The PDK used here is IHP SG13G2 with a modified .lib file: the timing, capacitance and power values were changed, while the .lef, .gds and wire RC files are unchanged. All results below are for the modified .lib, and differ from what the original PDK gives.

`config.mk`:
```
export PLATFORM = ihp-sg13g2
export DESIGN_NAME = uart_rx_shift
export DESIGN_NICKNAME = d
export VERILOG_FILES = /design/src/rtl/uart_rx_shift.sv
export SDC_FILE = /design/constraint.sdc
export NUM_CORES = 1
export LEC_CHECK = 0
export BUFFER_PORTS_ARGS = -buffer_cell sg13g2_buf_2
export CORE_UTILIZATION = 55
export CTS_BUF_LIST = sg13g2_buf_2
export DETAILED_ROUTE_END_ITERATION = 8
export GPL_ROUTABILITY_DRIVEN = 0
export GPL_TIMING_DRIVEN = 0
export LIB_FILES = /design/modified/sg13g2_stdcell_typ_1p20V_25C.lib
export PLACE_DENSITY = 0.76
export SLEW_MARGIN = 15
export SYNTH_ARGS = -nofsm -noshare
export SYNTH_HDL_FRONTEND = slang
export SYNTH_SLANG_ARGS = --single-unit
export TNS_END_PERCENT = 50
```
`constraint.sdc`:
```
create_clock -name bclk_in -period 1.8 [get_ports bclk_in]
set_input_delay 0.09 -clock bclk_in [delete_from_list [all_inputs] [get_ports bclk_in]]
set_output_delay 0.09 -clock bclk_in [all_outputs]
set_load 0.02 [all_outputs]
```
`src/rtl/uart_rx_shift.sv`:
```
// UART receive shift engine: oversamples the RX line, validates the start bit,
// assembles a 5..8 bit character and reports parity/framing/break status.
module uart_rx_shift (
    input  logic       bclk_in,
    input  logic       rstn_in,
    input  logic       enable_in,
    input  logic       serial_in,
    input  logic       osm_sel_in,
    input  logic [1:0] wls_in,
    input  logic       pen_in,
    input  logic       esp_in,
    input  logic       sp_in,
    input  logic       stb_in,
    output logic [7:0] rbr_out,
    output logic       rx_valid_out,
    output logic       pe_out,
    output logic       fe_out,
    output logic       bi_out,
    output logic       busy_out
);

    typedef enum logic [2:0] {
        ST_IDLE,
        ST_START,
        ST_DATA,
        ST_PARITY,
        ST_STOP
    } state_t;

    state_t     state_q, state_d;

    logic       sync1_q;
    logic       rxs_q;
    logic       rxd_q;

    logic [3:0] cnt_q, cnt_d;
    logic [2:0] bitcnt_q, bitcnt_d;
    logic [7:0] shreg_q, shreg_d;
    logic       dxor_q, dxor_d;
    logic       pbit_q, pbit_d;
    logic       zero_q, zero_d;

    logic       osm_q, osm_d;
    logic [1:0] wls_q, wls_d;
    logic       pen_q, pen_d;
    logic       esp_q, esp_d;
    logic       sp_q, sp_d;

    logic [7:0] rbr_q, rbr_d;
    logic       valid_q, valid_d;
    logic       pe_q, pe_d;
    logic       fe_q, fe_d;
    logic       bi_q, bi_d;

    logic [3:0] bit_last;
    logic [3:0] start_last;
    logic [2:0] data_last;
    logic       bit_tick;
    logic       start_edge;

    // Only the first stop bit is ever checked, so the stop-bit count has no effect here.
    logic       unused_stb;
    assign unused_stb = stb_in;

    function automatic logic parity_err(input logic pen, input logic sp, input logic esp,
                                        input logic data_xor, input logic pbit);
        if (!pen) begin
            return 1'b0;
        end
        if (sp) begin
            return pbit ^ ~esp;
        end
        return data_xor ^ pbit ^ ~esp;
    endfunction

    always_ff @(posedge bclk_in or negedge rstn_in) begin
        if (!rstn_in) begin
            sync1_q <= 1'b1;
            rxs_q   <= 1'b1;
            rxd_q   <= 1'b1;
        end else begin
            sync1_q <= serial_in;
            rxs_q   <= sync1_q;
            rxd_q   <= rxs_q;
        end
    end

    assign bit_last   = osm_q ? 4'd12 : 4'd15;
    // The edge-detect cycle is sample 0, so the counter trails the sample index by one.
    assign start_last = osm_q ? 4'd5 : 4'd6;
    assign data_last  = {1'b1, wls_q};
    assign bit_tick   = (cnt_q == bit_last);
    assign start_edge = rxd_q & ~rxs_q;

    always_comb begin
        state_d  = state_q;
        cnt_d    = cnt_q + 4'd1;
        bitcnt_d = bitcnt_q;
        shreg_d  = shreg_q;
        dxor_d   = dxor_q;
        pbit_d   = pbit_q;
        zero_d   = zero_q;
        osm_d    = osm_q;
        wls_d    = wls_q;
        pen_d    = pen_q;
        esp_d    = esp_q;
        sp_d     = sp_q;
        rbr_d    = rbr_q;
        valid_d  = 1'b0;
        pe_d     = pe_q;
        fe_d     = fe_q;
        bi_d     = bi_q;

        if (!enable_in) begin
            state_d = ST_IDLE;
            cnt_d   = 4'd0;
        end else begin
            unique case (state_q)
                ST_IDLE: begin
                    cnt_d = 4'd0;
                    if (start_edge) begin
                        state_d  = ST_START;
                        bitcnt_d = 3'd0;
                        shreg_d  = 8'h00;
                        dxor_d   = 1'b0;
                        pbit_d   = 1'b0;
                        zero_d   = 1'b1;
                        osm_d    = osm_sel_in;
                        wls_d    = wls_in;
                        pen_d    = pen_in;
                        esp_d    = esp_in;
                        sp_d     = sp_in;
                    end
                end
                ST_START: begin
                    if (cnt_q == start_last) begin
                        cnt_d   = 4'd0;
                        state_d = rxs_q ? ST_IDLE : ST_DATA;
                    end
                end
                ST_DATA: begin
                    if (bit_tick) begin
                        cnt_d             = 4'd0;
                        shreg_d[bitcnt_q] = rxs_q;
                        dxor_d            = dxor_q ^ rxs_q;
                        zero_d            = zero_q & ~rxs_q;
                        if (bitcnt_q == data_last) begin
                            state_d = pen_q ? ST_PARITY : ST_STOP;
                        end else begin
                            bitcnt_d = bitcnt_q + 3'd1;
                        end
                    end
                end
                ST_PARITY: begin
                    if (bit_tick) begin
                        cnt_d   = 4'd0;
                        pbit_d  = rxs_q;
                        zero_d  = zero_q & ~rxs_q;
                        state_d = ST_STOP;
                    end
                end
                ST_STOP: begin
                    if (bit_tick) begin
                        cnt_d   = 4'd0;
                        state_d = ST_IDLE;
                        valid_d = 1'b1;
                        rbr_d   = shreg_q;
                        fe_d    = ~rxs_q;
                        bi_d    = zero_q & ~rxs_q;
                        pe_d    = parity_err(pen_q, sp_q, esp_q, dxor_q, pbit_q);
                    end
                end
                default: begin
                    state_d = ST_IDLE;
                end
            endcase
        end
    end

    always_ff @(posedge bclk_in or negedge rstn_in) begin
        if (!rstn_in) begin
            state_q <= ST_IDLE;
        end else begin
            state_q <= state_d;
        end
    end

    always_ff @(posedge bclk_in or negedge rstn_in) begin
        if (!rstn_in) begin
            cnt_q    <= 4'd0;
            bitcnt_q <= 3'd0;
            shreg_q  <= 8'h00;
            dxor_q   <= 1'b0;
            pbit_q   <= 1'b0;
            zero_q   <= 1'b1;
            osm_q    <= 1'b0;
            wls_q    <= 2'b00;
            pen_q    <= 1'b0;
            esp_q    <= 1'b0;
            sp_q     <= 1'b0;
            rbr_q    <= 8'h00;
            valid_q  <= 1'b0;
            pe_q     <= 1'b0;
            fe_q     <= 1'b0;
            bi_q     <= 1'b0;
        end else begin
            cnt_q    <= cnt_d;
            bitcnt_q <= bitcnt_d;
            shreg_q  <= shreg_d;
            dxor_q   <= dxor_d;
            pbit_q   <= pbit_d;
            zero_q   <= zero_d;
            osm_q    <= osm_d;
            wls_q    <= wls_d;
            pen_q    <= pen_d;
            esp_q    <= esp_d;
            sp_q     <= sp_d;
            rbr_q    <= rbr_d;
            valid_q  <= valid_d;
            pe_q     <= pe_d;
            fe_q     <= fe_d;
            bi_q     <= bi_d;
        end
    end

    assign rbr_out      = rbr_q;
    assign rx_valid_out = valid_q;
    assign pe_out       = pe_q;
    assign fe_out       = fe_q;
    assign bi_out       = bi_q;
    assign busy_out     = (state_q != ST_IDLE);

endmodule

```
`ihp-sg13g2_excerpts/config.mk`:
```
# Excerpt of ihp-sg13g2/config.mk
# The design's config.mk overrides what is set with ?=.
export DONT_USE_CELLS += \
sg13g2_lgcp_1 \
sg13g2_sighold \
sg13g2_slgcp_1 \
sg13g2_dfrbp_2
export MIN_ROUTING_LAYER    ?= Metal2
export MAX_ROUTING_LAYER    ?= Metal5
```
`ihp-sg13g2_excerpts/tech.lef`:
```
# Excerpt of ihp-sg13g2/lef/sg13g2_tech.lef
LAYER Metal2
  TYPE ROUTING ;
  DIRECTION VERTICAL ;
  PITCH 0.48 ;
  WIDTH 0.20 ;
END Metal2
LAYER Metal3
  TYPE ROUTING ;
  DIRECTION HORIZONTAL ;
  PITCH 0.42 ;
  WIDTH 0.20 ;
END Metal3
LAYER Metal4
  TYPE ROUTING ;
  DIRECTION VERTICAL ;
  PITCH 0.48 ;
  WIDTH 0.20 ;
END Metal4
LAYER Metal5
  TYPE ROUTING ;
  DIRECTION HORIZONTAL ;
  PITCH 0.42 ;
  WIDTH 0.20 ;
END Metal5
# Excerpt of ihp-sg13g2/lef/sg13g2_stdcell.lef
SITE CoreSite
  CLASS CORE ;
  SIZE 0.48 BY 3.78 ;
END CoreSite
```
`ihp-sg13g2_excerpts/setRC.tcl`:
```
# Excerpt of ihp-sg13g2/setRC.tcl
# Resistance in kohm and capacitance in pF, per um of wire. Final timing uses extracted values instead.
set_layer_rc -layer Metal2 -resistance 2.53519E-03 -capacitance 1.69121E-04
set_layer_rc -layer Metal3 -resistance 1.54329E-03 -capacitance 1.82832E-04
set_layer_rc -layer Metal4 -resistance 6.31424E-04 -capacitance 1.66454E-04
set_layer_rc -layer Metal5 -resistance 6.84051E-04 -capacitance 8.57431E-05
set_wire_rc -signal -resistance 2.07259E-03 -capacitance 1.73072E-04
set_wire_rc -clock -resistance 2.48603E-03 -capacitance 1.44812E-04
```
`ihp-sg13g2_excerpts/modified/cells.lib`:
```
/* modified .lib (not the original values) */
/* Excerpt of the modified library that the flow read. It holds, for a selection of cell families,
   the type with the most instances after synthesis of the first run. Some cells of the worst setup
   path after layout of the first run are included. Some of that path's arcs have their delay table,
   with only the index points near the path's slews and loads. Of an arc's conditions, only those
   that set its delay on the path are kept. Further tables are examples, with their first few index
   points only. Other cells, attributes and tables are omitted. */
/* /design/modified/sg13g2_stdcell_typ_1p20V_25C.lib (modified) */
library (sg13g2_stdcell_typ_1p20V_25C) {
  delay_model : table_lookup;
  capacitive_load_unit (1,pf);
  leakage_power_unit : "1pW";
  time_unit : "1ns";
  voltage_unit : "1V";
  nom_voltage : 1.2;
  power_lut_template (POWER_7x7ds1) {
    variable_1 : input_transition_time;
    variable_2 : total_output_net_capacitance;
  }
  lu_table_template (TIMING_DELAY_7x7ds1) {
    variable_1 : input_net_transition;
    variable_2 : total_output_net_capacitance;
  }
  power_lut_template (passive_POWER_7x1ds1) {
    variable_1 : input_transition_time;
  }
  cell (sg13g2_a21o_1) {
    area : 12.7008;
    pin (X) {
      direction : "output";
      function : "((A1*A2)+B1)";
      max_capacitance : 0.3;
      timing () {
        related_pin : "B1";
        timing_sense : positive_unate;
        timing_type : combinational;
        when : "(A1 * !A2)";
        cell_fall (TIMING_DELAY_7x7ds1) {
          index_1 ("0.0966, 0.174");
          index_2 ("0.001, 0.0234, 0.039");
          values ( \
            "0.145835, 0.223167, 0.266323", \
            "0.173928, 0.253068, 0.296454" \
          );
        }
      }
    }
    pin (A1) {
      direction : "input";
      capacitance : 0.00228277;
    }
    pin (A2) {
      direction : "input";
      capacitance : 0.00235817;
    }
    pin (B1) {
      direction : "input";
      capacitance : 0.00221057;
    }
  }
  cell (sg13g2_a21oi_1) {
    area : 9.072;
    cell_leakage_power : 100.74;
    pin (Y) {
      direction : "output";
      function : "!((A1*A2)+B1)";
      max_capacitance : 0.3;
    }
    pin (A1) {
      direction : "input";
      capacitance : 0.00253169;
    }
    pin (A2) {
      direction : "input";
      capacitance : 0.00256157;
    }
    pin (B1) {
      direction : "input";
      capacitance : 0.00241776;
    }
  }
  cell (sg13g2_and2_1) {
    area : 9.072;
    cell_leakage_power : 199.535;
    pin (X) {
      direction : "output";
      function : "(A*B)";
      max_capacitance : 0.3;
      timing () {
        related_pin : "A";
        timing_sense : positive_unate;
        timing_type : combinational;
        cell_rise (TIMING_DELAY_7x7ds1) {
          index_1 ("0.0186, 0.0966");
          index_2 ("0.001, 0.0234, 0.039");
          values ( \
            "0.0848608, 0.172905, 0.228845", \
            "0.126064, 0.215354, 0.271196" \
          );
        }
      }
    }
    pin (A) {
      direction : "input";
      capacitance : 0.00289852;
    }
    pin (B) {
      direction : "input";
      capacitance : 0.00289118;
    }
  }
  cell (sg13g2_buf_1) {
    area : 7.2576;
    cell_leakage_power : 169.888;
    pin (X) {
      direction : "output";
      function : "A";
      max_capacitance : 0.3;
    }
    pin (A) {
      direction : "input";
      capacitance : 0.00217285;
    }
  }
  cell (sg13g2_buf_2) {
    area : 9.072;
    pin (X) {
      direction : "output";
      function : "A";
      max_capacitance : 0.6;
      timing () {
        related_pin : "A";
        timing_sense : positive_unate;
        timing_type : combinational;
        cell_rise (TIMING_DELAY_7x7ds1) {
          index_1 ("0.0186, 0.0966, 0.174");
          index_2 ("0.001, 0.0468");
          values ( \
            "0.0897093, 0.201923", \
            "0.149613, 0.263557", \
            "0.188373, 0.304686" \
          );
        }
      }
    }
    pin (A) {
      direction : "input";
      capacitance : 0.00251449;
    }
  }
  cell (sg13g2_dfrbpq_1) {
    area : 48.9888;
    cell_leakage_power : 745.353;
    pin (Q) {
      direction : "output";
      function : "IQ";
      max_capacitance : 0.3;
      timing () {
        related_pin : "CLK";
        timing_sense : non_unate;
        timing_type : rising_edge;
        cell_rise (TIMING_DELAY_7x7ds1) {
          index_1 ("0.0186, 0.0966");
          index_2 ("0.001, 0.0234, 0.039");
          values ( \
            "0.212584, 0.301316, 0.360226", \
            "0.263681, 0.353195, 0.412262" \
          );
        }
      }
    }
    pin (CLK) {
      direction : "input";
      capacitance : 0.00213265;
      internal_power () {
        rise_power (passive_POWER_7x1ds1) {
          index_1 ("0.0186, 0.0966");
          values ( \
            "0.0150236, 0.0144983" \
          );
        }
      }
    }
    pin (D) {
      direction : "input";
      capacitance : 0.00109311;
    }
    pin (RESET_B) {
      direction : "input";
      capacitance : 0.00391673;
    }
    ff (IQ,IQN) {
      clear : "RESET_B'";
      clocked_on : "CLK";
      next_state : "D";
    }
  }
  cell (sg13g2_dlygate4sd3_1) {
    area : 16.3296;
    pin (X) {
      direction : "output";
      function : "A";
      max_capacitance : 0.3;
      timing () {
        related_pin : "A";
        timing_sense : positive_unate;
        timing_type : combinational;
        cell_rise (TIMING_DELAY_7x7ds1) {
          index_1 ("0.0186, 0.0966");
          index_2 ("0.001, 0.0234, 0.039");
          values ( \
            "0.552082, 0.676728, 0.748477", \
            "0.61707, 0.741778, 0.813397" \
          );
        }
      }
    }
    pin (A) {
      direction : "input";
      capacitance : 0.00144168;
    }
  }
  cell (sg13g2_inv_1) {
    area : 5.4432;
    cell_leakage_power : 70.5636;
    pin (Y) {
      direction : "output";
      function : "!(A)";
      max_capacitance : 0.3;
      timing () {
        related_pin : "A";
        timing_sense : negative_unate;
        timing_type : combinational;
        cell_fall (TIMING_DELAY_7x7ds1) {
          index_1 ("0.0966, 0.174");
          index_2 ("0.001, 0.0234");
          values ( \
            "0.0523831, 0.155562", \
            "0.066537, 0.200501" \
          );
        }
      }
    }
    pin (A) {
      direction : "input";
      capacitance : 0.00329757;
    }
  }
  cell (sg13g2_mux2_1) {
    area : 18.144;
    cell_leakage_power : 266.046;
    pin (X) {
      direction : "output";
      function : "(!S*A0)+(S*A1)";
      max_capacitance : 0.3;
      timing () {
        related_pin : "A0";
        timing_sense : positive_unate;
        timing_type : combinational;
        cell_rise (TIMING_DELAY_7x7ds1) {
          index_1 ("0.0186, 0.0966, 0.174");
          index_2 ("0.001, 0.0234");
          values ( \
            "0.0660981, 0.125182", \
            "0.0958103, 0.155173", \
            "0.116029, 0.176139" \
          );
        }
      }
      internal_power () {
        related_pin : "S";
        rise_power (POWER_7x7ds1) {
          index_1 ("0.0186, 0.0966, 0.174");
          index_2 ("0.001, 0.0234");
          values ( \
            "0.00916754, 0.00955194", \
            "0.00907528, 0.0094402", \
            "0.00904377, 0.00933718" \
          );
        }
      }
    }
    pin (A0) {
      direction : "input";
      capacitance : 0.00289177;
    }
    pin (A1) {
      direction : "input";
      capacitance : 0.00299999;
    }
    pin (S) {
      direction : "input";
      capacitance : 0.00525232;
    }
  }
  cell (sg13g2_nand2b_1) {
    area : 9.072;
    cell_leakage_power : 146.625;
    pin (Y) {
      direction : "output";
      function : "!(!A_N*B)";
      max_capacitance : 0.3;
      timing () {
        related_pin : "A_N";
        timing_sense : positive_unate;
        timing_type : combinational;
        cell_rise (TIMING_DELAY_7x7ds1) {
          index_1 ("0.0186, 0.0966");
          index_2 ("0.001, 0.0234, 0.039");
          values ( \
            "0.0614661, 0.138724, 0.190079", \
            "0.10082, 0.178752, 0.230328" \
          );
        }
      }
    }
    pin (A_N) {
      direction : "input";
      capacitance : 0.00181617;
    }
    pin (B) {
      direction : "input";
      capacitance : 0.00245055;
    }
  }
  cell (sg13g2_nor2_1) {
    area : 7.2576;
    cell_leakage_power : 77.1189;
    pin (Y) {
      direction : "output";
      function : "!(A+B)";
      max_capacitance : 0.3;
      timing () {
        related_pin : "A";
        timing_sense : negative_unate;
        timing_type : combinational;
        cell_rise (TIMING_DELAY_7x7ds1) {
          index_1 ("0.0186, 0.0966, 0.174");
          index_2 ("0.001, 0.0234");
          values ( \
            "0.0532738, 0.219605", \
            "0.0833255, 0.259131", \
            "0.0996544, 0.293619" \
          );
        }
      }
    }
    pin (A) {
      direction : "input";
      capacitance : 0.00279743;
    }
    pin (B) {
      direction : "input";
      capacitance : 0.00268554;
    }
  }
  cell (sg13g2_o21ai_1) {
    area : 9.072;
    cell_leakage_power : 124.107;
    pin (Y) {
      direction : "output";
      function : "!((A1+A2)*B1)";
      max_capacitance : 0.3;
      timing () {
        related_pin : "A1";
        timing_sense : negative_unate;
        timing_type : combinational;
        cell_rise (TIMING_DELAY_7x7ds1) {
          index_1 ("0.0186, 0.0966");
          index_2 ("0.001, 0.0234, 0.039");
          values ( \
            "0.0648363, 0.216918, 0.321054", \
            "0.0924879, 0.248351, 0.352762" \
          );
        }
      }
      internal_power () {
        related_pin : "B1";
        rise_power (POWER_7x7ds1) {
          index_1 ("0.0186, 0.0966, 0.174");
          index_2 ("0.001, 0.0234, 0.039");
          values ( \
            "0.0019678, 0.00256453, 0.00255567", \
            "0.00178959, 0.00229028, 0.00233556", \
            "0.00196188, 0.0021222, 0.00228064" \
          );
        }
      }
    }
    pin (A1) {
      direction : "input";
      capacitance : 0.00286582;
    }
    pin (A2) {
      direction : "input";
      capacitance : 0.00283951;
    }
    pin (B1) {
      direction : "input";
      capacitance : 0.00272819;
    }
  }
  cell (sg13g2_or2_1) {
    area : 9.072;
    cell_leakage_power : 81.5754;
    pin (X) {
      direction : "output";
      function : "(A+B)";
      max_capacitance : 0.3;
      timing () {
        related_pin : "B";
        timing_sense : positive_unate;
        timing_type : combinational;
        cell_fall (TIMING_DELAY_7x7ds1) {
          index_1 ("0.0186, 0.0966, 0.174");
          index_2 ("0.001, 0.0234");
          values ( \
            "0.132465, 0.232224", \
            "0.181685, 0.282776", \
            "0.216593, 0.320018" \
          );
        }
      }
    }
    pin (A) {
      direction : "input";
      capacitance : 0.00259219;
    }
    pin (B) {
      direction : "input";
      capacitance : 0.00241198;
    }
  }
  cell (sg13g2_or4_1) {
    area : 14.5152;
    pin (X) {
      direction : "output";
      function : "(A+B+C+D)";
      max_capacitance : 0.3;
      timing () {
        related_pin : "B";
        timing_sense : positive_unate;
        timing_type : combinational;
        cell_fall (TIMING_DELAY_7x7ds1) {
          index_1 ("0.0966, 0.174");
          index_2 ("0.001, 0.0234, 0.039");
          values ( \
            "0.320091, 0.454209, 0.517993", \
            "0.350592, 0.48565, 0.549795" \
          );
        }
      }
    }
    pin (A) {
      direction : "input";
      capacitance : 0.00271724;
    }
    pin (B) {
      direction : "input";
      capacitance : 0.00262201;
    }
    pin (C) {
      direction : "input";
      capacitance : 0.00258761;
    }
    pin (D) {
      direction : "input";
      capacitance : 0.0025014;
    }
  }
  cell (sg13g2_xor2_1) {
    area : 14.5152;
    cell_leakage_power : 179.272;
    pin (X) {
      direction : "output";
      function : "(A^B)";
      max_capacitance : 0.3;
      timing () {
        related_pin : "A";
        timing_sense : non_unate;
        timing_type : combinational;
        cell_rise (TIMING_DELAY_7x7ds1) {
          index_1 ("0.0186, 0.0966");
          index_2 ("0.001, 0.0234");
          values ( \
            "0.096311, 0.312694", \
            "0.143237, 0.366978" \
          );
        }
      }
    }
    pin (A) {
      direction : "input";
      capacitance : 0.00517074;
    }
    pin (B) {
      direction : "input";
      capacitance : 0.00462205;
    }
  }
}
```
Results with the modified .lib:
---- Word level (Yosys, flattened, before mapping) ----
Index checks and enable logic that the tools add are counted.
operators by class
  add/sub/neg operators ................... 2
  $lt $le $gt $ge ......................... 2
  eq/ne operators ......................... 18
  mux-type cells .......................... 50
  bitwise logic cells ..................... 8
  reductions and logical operators ........ 15
operator list
  operator                                                              count
  3-bit two-way mux                                                     11
  1-bit two-way mux                                                     22
  3-bit inequality test, second input constant                          6
  8-bit two-way mux                                                     2
  8-bit case mux with 2 select lines                                    1
  3-bit case mux with 5 select lines                                    1
  4-bit two-way mux                                                     3
  4-bit case mux with 3 select lines                                    1
  4-bit AND reduction                                                   3
  8-bit bitwise mux                                                     1
  2-bit inequality test, second input constant                          4
  3-bit by 2-bit == test with 1-bit output, second input constant       2
  2-bit two-way mux                                                     3
  1-bit case mux with 2 select lines                                    3
  3-bit case mux with 2 select lines                                    1
  3-bit AND reduction                                                   2
  6-bit AND reduction                                                   1
  2-bit nonzero test                                                    3
  5-bit AND reduction                                                   1
  4-bit by 1-bit adder with 4-bit output, second input constant         1
  4-bit by 3-bit == test with 1-bit output                              1
  4-bit == test                                                         1
  3-bit by 4-bit < comparator with 1-bit output, second input constant  1
  1-bit XOR                                                             4
  14 further kinds                                                      16
word-level totals
  register bits after elaboration ......... 42
  bits of input ports ..................... 11

---- Depth between registers and ports, before layout ----
Gate-level depths: netlist of the first run.
  depth after elaboration ................. 11
  gate-level depth with buffers ........... 7

---- Worst setup path before layout of the first run ----
No wires, ideal clock.
  path kind ............................... register to register
  from .................................... register cnt_q[0]
  to ...................................... register shreg_q[4]
  setup time .............................. 0.177 ns
  data arrival time ....................... 1.287 ns
  required time ........................... 1.623 ns
  setup slack ............................. 0.336 ns
  cell stages (with the launch flop) ...... 7
  period minus slack after synthesis ...... 1.464 ns
  cell sequence ........................... dfrbpq_1 nor2b_1 a22oi_1 or2_1 nor2_2 nand4_1 o21ai_1
between the ends
  longest elaborated chain between the ends .. 3
ends and longest elaborated chain
  item                                    RTL line  RTL
  from (decl)                             36        logic [3:0] cnt_q, cnt_d;
  from (signal assigned)                  207       cnt_q <= cnt_d;
  4-bit == test                           92        assign bit_tick = (cnt_q == bit_last);
  2-bit inequality test (no source line)  --
  4-bit AND reduction (no source line)    --
  to (signal assigned)                    209       shreg_q <= shreg_d;
  to (decl)                               38        logic [7:0] shreg_q, shreg_d;
No other way between the ends.
A chain may end at the register's enable or synchronous reset.

---- Worst setup path after layout of the first run ----
  from .................................... input enable_in
  to ...................................... register bitcnt_q[2]
between the ends
  longest elaborated chain between the ends .. 1
ends and longest elaborated chain
  item                                  RTL line  RTL
  from (decl)                           6         input logic enable_in,
  5-bit AND reduction (no source line)  --
  to (signal assigned)                  208       bitcnt_q <= bitcnt_d;
  to (decl)                             37        logic [2:0] bitcnt_q, bitcnt_d;
No other way between the ends.

---- The excerpt's cells in the synthesized netlist of the first run ----
cells by type
  cell type         count  area of all instances (µm²)
  dfrbpq_1          42     2057.5
  o21ai_1           33     299.4
  nor2_1            19     137.9
  mux2_1            17     308.4
  inv_1             14     76.2
  nand2b_1          8      72.6
  a21oi_1           6      54.4
  xor2_1            5      72.6
  or2_1             5      45.4
  a21o_1            4      50.8
  and2_1            4      36.3
  buf_1             4      29.0
  buf_2             2      18.1
  or4_1             1      14.5
  other types (13)  40     395.4
  all cells         204    3668.6

---- Worst setup path after layout of the first run, arc by arc ----
With extracted wires. A load is pins plus wire; the timer also models wire resistance, so a delay can differ from the table's value at that load.
launch
  path kind ............................... input to register
  input arrival ........................... 0.0900 ns
arcs
  cell type      pins     edges         wire delay to the input (ns)  input slew (ns)  fanout  load (pF)  arc delay (ns)
  dlygate4sd3_1  A to X   rise to rise  0.0000                        0.0000           1       0.0033     0.5492
  buf_2          A to X   rise to rise  0.0000                        0.0568           7       0.0312     0.1932
  inv_1          A to Y   rise to fall  0.0007                        0.1172           5       0.0232     0.1663
  or4_1          B to X   fall to fall  0.0003                        0.1229           4       0.0206     0.4480
  a21o_1         B1 to X  fall to fall  0.0005                        0.1582           4       0.0150     0.2172
  or2_1          B to X   fall to fall  0.0002                        0.0759           3       0.0126     0.2207
  o21ai_1        A1 to Y  fall to rise  0.0000                        0.0853           1       0.0042     0.1103
at the end point
  data arrival time ....................... 1.9966 ns
  required time ........................... 2.0756 ns
  setup slack ............................. 0.0790 ns

Results with the modified .lib:
==> flow_summary.toml, run 1 <==
[outcome]
outcome = "complete, no violations"

[yosys]
synth_cell_types = 27
yosysWarnings = 1
synth-seq-area-share_pct = 56.08
synth_nets = 215
ys_ff_latch = 42
syn_area_per_cell_um2 = 17.98
netlist_area_mm2 = 0.003669
syn_inst = 204

[power_and_ir_drop]
power_frac_seq_pct = 71.0
p_clk_share_pct = 11.3
p_sw_w = 0.0005175
leakagePower_nw = 217.8
swShare_pct = 18.62
p_per_area_mw_per_mm2 = 647.8
ir_worst_vdd_mv = 3.984
combPwrFrac_pct = 17.7
p_int_w = 0.002262

[clocking]
clock_sinks = 42
path_clk_slew_ns = 0.10
htree_levels = 3
insertion_delay_ns = 0.44
clockBufferDepth = 2
root_buffer = "buf_2"
cts_buffers = 9
cts_tree = "built"

[grt]
gr-total-overflow = 0
grt_pass1_vias = 1568
grt_usage_pct = 6.330
grt_first_pass_wirelength_mm = 9.547
grt_max_degree = 9
antenna_found_initial = 0

[placed_design]
hpwl_mm = 4.371
io_buffers = 22
dpl_cell_area_mm2 = 0.003955

[sta]
hold_viol_final = 0
max_slew_margin_pct = 84.50
tightestPinTransition_ns = 0.3887
fmax_ghz = 0.5811
skew_ns = 0.01278
drv_fanout = 0
setup_viol = 0
min_period_ns = 1.721
fin_hold_ws_ns = 0.08911
post-route-period-util_pct = 95.61
final_max_slew_viol_count = 0

[hold_path]
hold_path.class = "in2async"

[drt]
dr_wl_metal3_mm = 2.681
wire_per_inst_um = 22.31
ant_nets = 0
routed_wl_mm = 5.958
drtIter0Drc = 126
first_pass_iters = 4
vias_per_cell = 6.052
highest-signal-layer = "Metal4"
vias = 1616
drc = 0
wl_metal2_mm = 3.048
wl_metal4_um = 228

[layout]
final_cell_mix = "39 x buf_2, 39 x dfrbpq_1, 33 x o21ai_1, 21 x buf_1, 19 x nor2_1"
fin_nets = 274
fin_area_mm2 = 0.004291
syn_to_final_growth_pct = 16.96
diodes = 0
nFillCells = 312
multi_input_area_mm2 = 0.001486
regArea_mm2 = 0.002063
drive_gt1_share_pct = 18.73

[critical_path]
critical_path_class = "in2reg"
startpoint_type = "input port"
crit_required_ns = 2.08
crit_arrival_ns = 2.00
critPathMaxFanout = 7
worstSetupEndpointType = "register"

[flow_run]
max_cap_viol_count = 0

[floorplanning]
rows = 21
ios = 24
die-width_um = 116.7
die_h_um = 116.7
n_tap_cell = 0
start_util_pct = 56.97
core_area_mm2 = 0.006439
die_area_mm2 = 0.01361
routing by layer:
layer	vias up	track usage [%]
Metal5	-	0
Metal4	0	0
Metal3	45	9.948
Metal2	715	16.20
Metal1	856	-
timing repair:
| item | CTS | global route |
|---|---|---|
| resized for setup | 2 | 6 |
| pin swaps | 2 | 4 |
| setup buffers | 2 | 4 |
| endpoints found under the setup margin | 14 | 19 |
| endpoints found under the hold margin | 8 | 0 |
| hold buffers | 8 | 0 |
Yosys cell counts, drive strengths merged:
cell type	instances	area share [%]
or2	5	1.2
and2	4	0.99
nand2b	8	2.0
nor2b	4	1.1
and4	1	0.40
nand4	3	0.89
a21o	4	1.4
nand2	8	1.6
a22oi	3	0.89
o21ai	33	8.2
mux2	17	8.4
xnor2	2	0.79
a21oi	6	1.5
buf	7	1.7
nand3	6	1.5
nor3	8	2.0
nand3b	1	0.35
xor2	5	2.0
or3	1	0.35
dfrbpq	42	56
nor2	21	4.4
or4	1	0.40
inv	14	2.1
cell type report:
class	count	share of cell area, %
inverter	14	1.776
sequential	42	48.08
clock buffer	15	3.171
timing repair buffer	48	10.91
buffer	7	1.438
multi-input combinational	141	34.63
critical path, stage by stage:
cell           delay, ns
dlygate4sd3_1       0.55
buf_2               0.19
inv_1               0.17
or4_1               0.45
a21o_1              0.22
or2_1               0.22
o21ai_1             0.11
state kept, by name (all words and copies together), names as in the netlist, 2 cells and up:
register  count
state_q       3
shreg_q       8
cnt_q         4
bitcnt_q      3
rbr_out       8
wls_q         2
cell families (layout without fill, tap and decap cells):
family,Yosys count,count (layout),synth area share (%)
AO/OA/AOI/OAI,46,46,11.92
XOR/XNOR,7,7,2.770
flip-flops,42,42,56.08
buffers and inverters,21,84,3.759
multiplexers,17,17,8.408
AND/OR/NAND/NOR,71,71,17.06
power groups by stage:
stage               Sequential [W]  Combinational (W)  Clock (W)
global route               0.00198           0.000552   0.000355
finish                     0.00197           0.000491   0.000315
detailed placement         0.00202           0.000464          0
CTS                        0.00197           0.000473   0.000321
global placement           0.00202           0.000443          0
floorplan                  0.00200           0.000359          0
final timing paths:
kind / depth (start not counted) / from / to / slack, ns
min in group bclk_in: 0 / sync1_q$_DFF_PN1_ / rxs_q$_DFF_PN1_ / 0.30
max reg2reg: 6 / osm_q$_DFFE_PN0P_ / shreg_q[6]$_DFFE_PN0P_ / 0.10
max in group asynchronous: 4 / rstn_in / pen_q$_DFFE_PN0P_ / 0.81
min: 2 / rstn_in / state_q[2]$_DFFE_PN0P_ / 0.09
max: 7 / enable_in / bitcnt_q[2]$_DFFE_PN0P_ / 0.08
min reg2reg: 0 / sync1_q$_DFF_PN1_ / rxs_q$_DFF_PN1_ / 0.30
per-stage QoR:
stage | cells | utilization (%) | setup TNS [ns] | setup slack (ns) | power (W)
4_1_cts | 263 | 65.85 | 0 | 0.009176 | 0.002764
3_3_place_gp | 226 | 60.07 | 0 | 0.06929 | 0.002460
5_1_grt | 267 | 66.64 | -0.02099 | -0.01074 | 0.002890
6_report | 267 | 66.64 | 0 | 0.07898 | 0.002780
2_1_floorplan | 204 | - | 0 | 0.3362 | 0.002354
3_5_place_dp | 238 | 61.43 | -1.230 | -0.1825 | 0.002482
No activity file was read; power rests on OpenSTA's default activity.
==> run 2, diff against run 1 <==
--- a/config.mk
+++ b/config.mk
@@ -6,13 +6,14 @@
 export NUM_CORES = 1
 export LEC_CHECK = 0
 export BUFFER_PORTS_ARGS = -buffer_cell sg13g2_buf_2
-export CORE_UTILIZATION = 55
+export CAP_MARGIN = 10
+export CORE_UTILIZATION = 40
 export CTS_BUF_LIST = sg13g2_buf_2
 export DETAILED_ROUTE_END_ITERATION = 8
 export GPL_ROUTABILITY_DRIVEN = 0
 export GPL_TIMING_DRIVEN = 0
 export LIB_FILES = /design/modified/sg13g2_stdcell_typ_1p20V_25C.lib
-export PLACE_DENSITY = 0.76
+export PLACE_DENSITY = 0.57
 export SLEW_MARGIN = 15
 export SYNTH_ARGS = -nofsm -noshare
 export SYNTH_HDL_FRONTEND = slang
Results with the modified .lib:
==> flow_summary.toml, run 2 (synthesis results as in run 1) <==
[flow_run]
max_cap_viol_count = 0

[grt]
antenna_found_initial = 0
grt_usage_pct = 5.263
gr-total-overflow = 0
grt_pass1_vias = 1697
grt_first_pass_wirelength_mm = 10.10
grt_max_degree = 9

[sta]
hold_viol_final = 0
min_period_ns = 1.717
drv_fanout = 0
fin_hold_ws_ns = 0.2936
fmax_ghz = 0.5825
final_max_slew_viol_count = 0
max_slew_margin_pct = 83.22
setup_viol = 0
tightestPinTransition_ns = 0.4208
post-route-period-util_pct = 95.37
rsz0062_at_grt = "true"
skew_ns = 0.01555

[drt]
dr_wl_metal3_mm = 2.710
wl_metal4_um = 94
first_pass_iters = 4
vias_per_cell = 5.886
drtIter0Drc = 74
wl_metal2_mm = 3.340
wire_per_inst_um = 22.68
routed_wl_mm = 6.145
vias = 1595
ant_nets = 0
drc = 0

[power_and_ir_drop]
ir_worst_vdd_mv = 3.078
leakagePower_nw = 399.3
p_per_area_mw_per_mm2 = 642.6

[critical_path]
r2r-end = "shreg_q[4]$_DFFE_PN0P_"
cp_slowest_cell = "dlygate4sd3_1"
critPathMaxFanout = 7
ff2ff_path_depth = 7
timing.rr.start = "cnt_q[0]$_DFF_PN0_"
crit_arrival_ns = 1.97
crit_required_ns = 2.05
critical_path_class = "in2reg"
startpoint_type = "input port"
rrSetupSlack_ns = 0.11
critPathMaxStageDelay_ns = 0.55
worstSetupEndpointType = "register"
crit_chain = "dlygate4sd3_1 -> buf_2 -> inv_1 -> or4_1 -> a21o_1 -> or2_1 -> o21ai_1"

[layout]
syn_to_final_growth_pct = 17.90
fin_nets = 278
nFillCells = 509
drive_gt1_share_pct = 19.56
layout_commonest_cell = "buf_2"
final_util_pct = 50.17
final_cell_mix = "42 x buf_2, 39 x dfrbpq_1, 33 x o21ai_1, 22 x buf_1, 19 x nor2_1"
diodes = 0

[floorplanning]
die_h_um = 130.8
core_area_mm2 = 0.008622
n_tap_cell = 0
rows = 24
die_area_mm2 = 0.01710
ios = 24
start_util_pct = 42.55
die-width_um = 130.8

[hold_path]
hold_path_depth = 0
hold_end = "rxs_q$_DFF_PN1_"
hold_path.class = "reg2reg"
min_from = "sync1_q$_DFF_PN1_"

[clocking]
clockBufferDepth = 2
cts_buffers = 9
path_clk_slew_ns = 0.10
insertion_delay_ns = 0.43
clock_sinks = 42
root_buffer = "buf_2"
cts_tree = "built"
htree_levels = 3

[outcome]
outcome = "complete, no violations"

[placed_design]
io_buffers = 22
hpwl_mm = 4.487
==> run 2: changes by cell type in the layout (fill, tap and decap cells not counted) <==
cell,change
buf_1,+1
buf_2,+3
==> run 2: final cells by class <==
| type | count | area, um^2 | area share (%) |
|---|---|---|---|
| flip-flops and latches | 42 | 2063 | 47.69 |
| inverters | 14 | 76.20 | 1.762 |
| plain buffers | 7 | 61.69 | 1.426 |
| clock buffers | 15 | 136.1 | 3.146 |
| repair buffers | 52 | 502.6 | 11.62 |
| multi-input cells | 141 | 1486 | 34.35 |
==> run 2: metrics by stage <==
step	TNS, ns	cell area, um^2	std cells	setup WS, ns	total power [W]
4_1_cts	0	4246	263	0.0007185	0.002777
5_1_grt	-0.2166	4326	271	-0.04340	0.002898
3_5_place_dp	-1.505	3948	237	-0.2247	0.002491
6_report	0	4326	271	0.08337	0.002779
3_3_place_gp	0	3868	226	0.009131	0.002480
2_1_floorplan	0	3669	204	0.3362	0.002354
==> run 2: worst max-delay path by stage <==
stage	startpoint	end	cells past startpoint
floorplan	cnt_q[0]$_DFF_PN0_	shreg_q[4]$_DFFE_PN0P_	6
global placement	cnt_q[0]$_DFF_PN0_	shreg_q[5]$_DFFE_PN0P_	6
detailed placement	cnt_q[0]$_DFF_PN0_	fe_out$_DFFE_PN0P_	8
CTS	osm_q$_DFFE_PN0P_	shreg_q[0]$_DFFE_PN0P_	6
global route	cnt_q[0]$_DFF_PN0_	shreg_q[7]$_DFFE_PN0P_	7
finish	enable_in	bitcnt_q[1]$_DFFE_PN0P_	7
==> run 2: critical path: cells and delay by family <==
family	cells	cell delay [ns]
buf+inv	3	0.92
simple gates	2	0.65
compound gates	2	0.30
==> run 2: power by group <==
part           internal (W)  switching [W]
clock network      0.000128       0.000184
registers           0.00190      0.0000676
logic              0.000230       0.000268
==> run 2: what timing repair did <==
action                     CTS  global route
setup endpoints to repair   15            20
pin swaps                    3             5
hold buffers                 8             0
setup buffers                3             8
resized for setup            3             7
hold endpoints to repair     9             0
==> run 2: metal layers <==
metal | GRT usage, % | part of all wire [%] | up-vias
Metal5 | 0 | 0 | -
Metal4 | 0.1909 | 1.5 | 0
Metal3 | 8.603 | 44 | 19
Metal2 | 12.79 | 54 | 712
Metal1 | - | - | 864
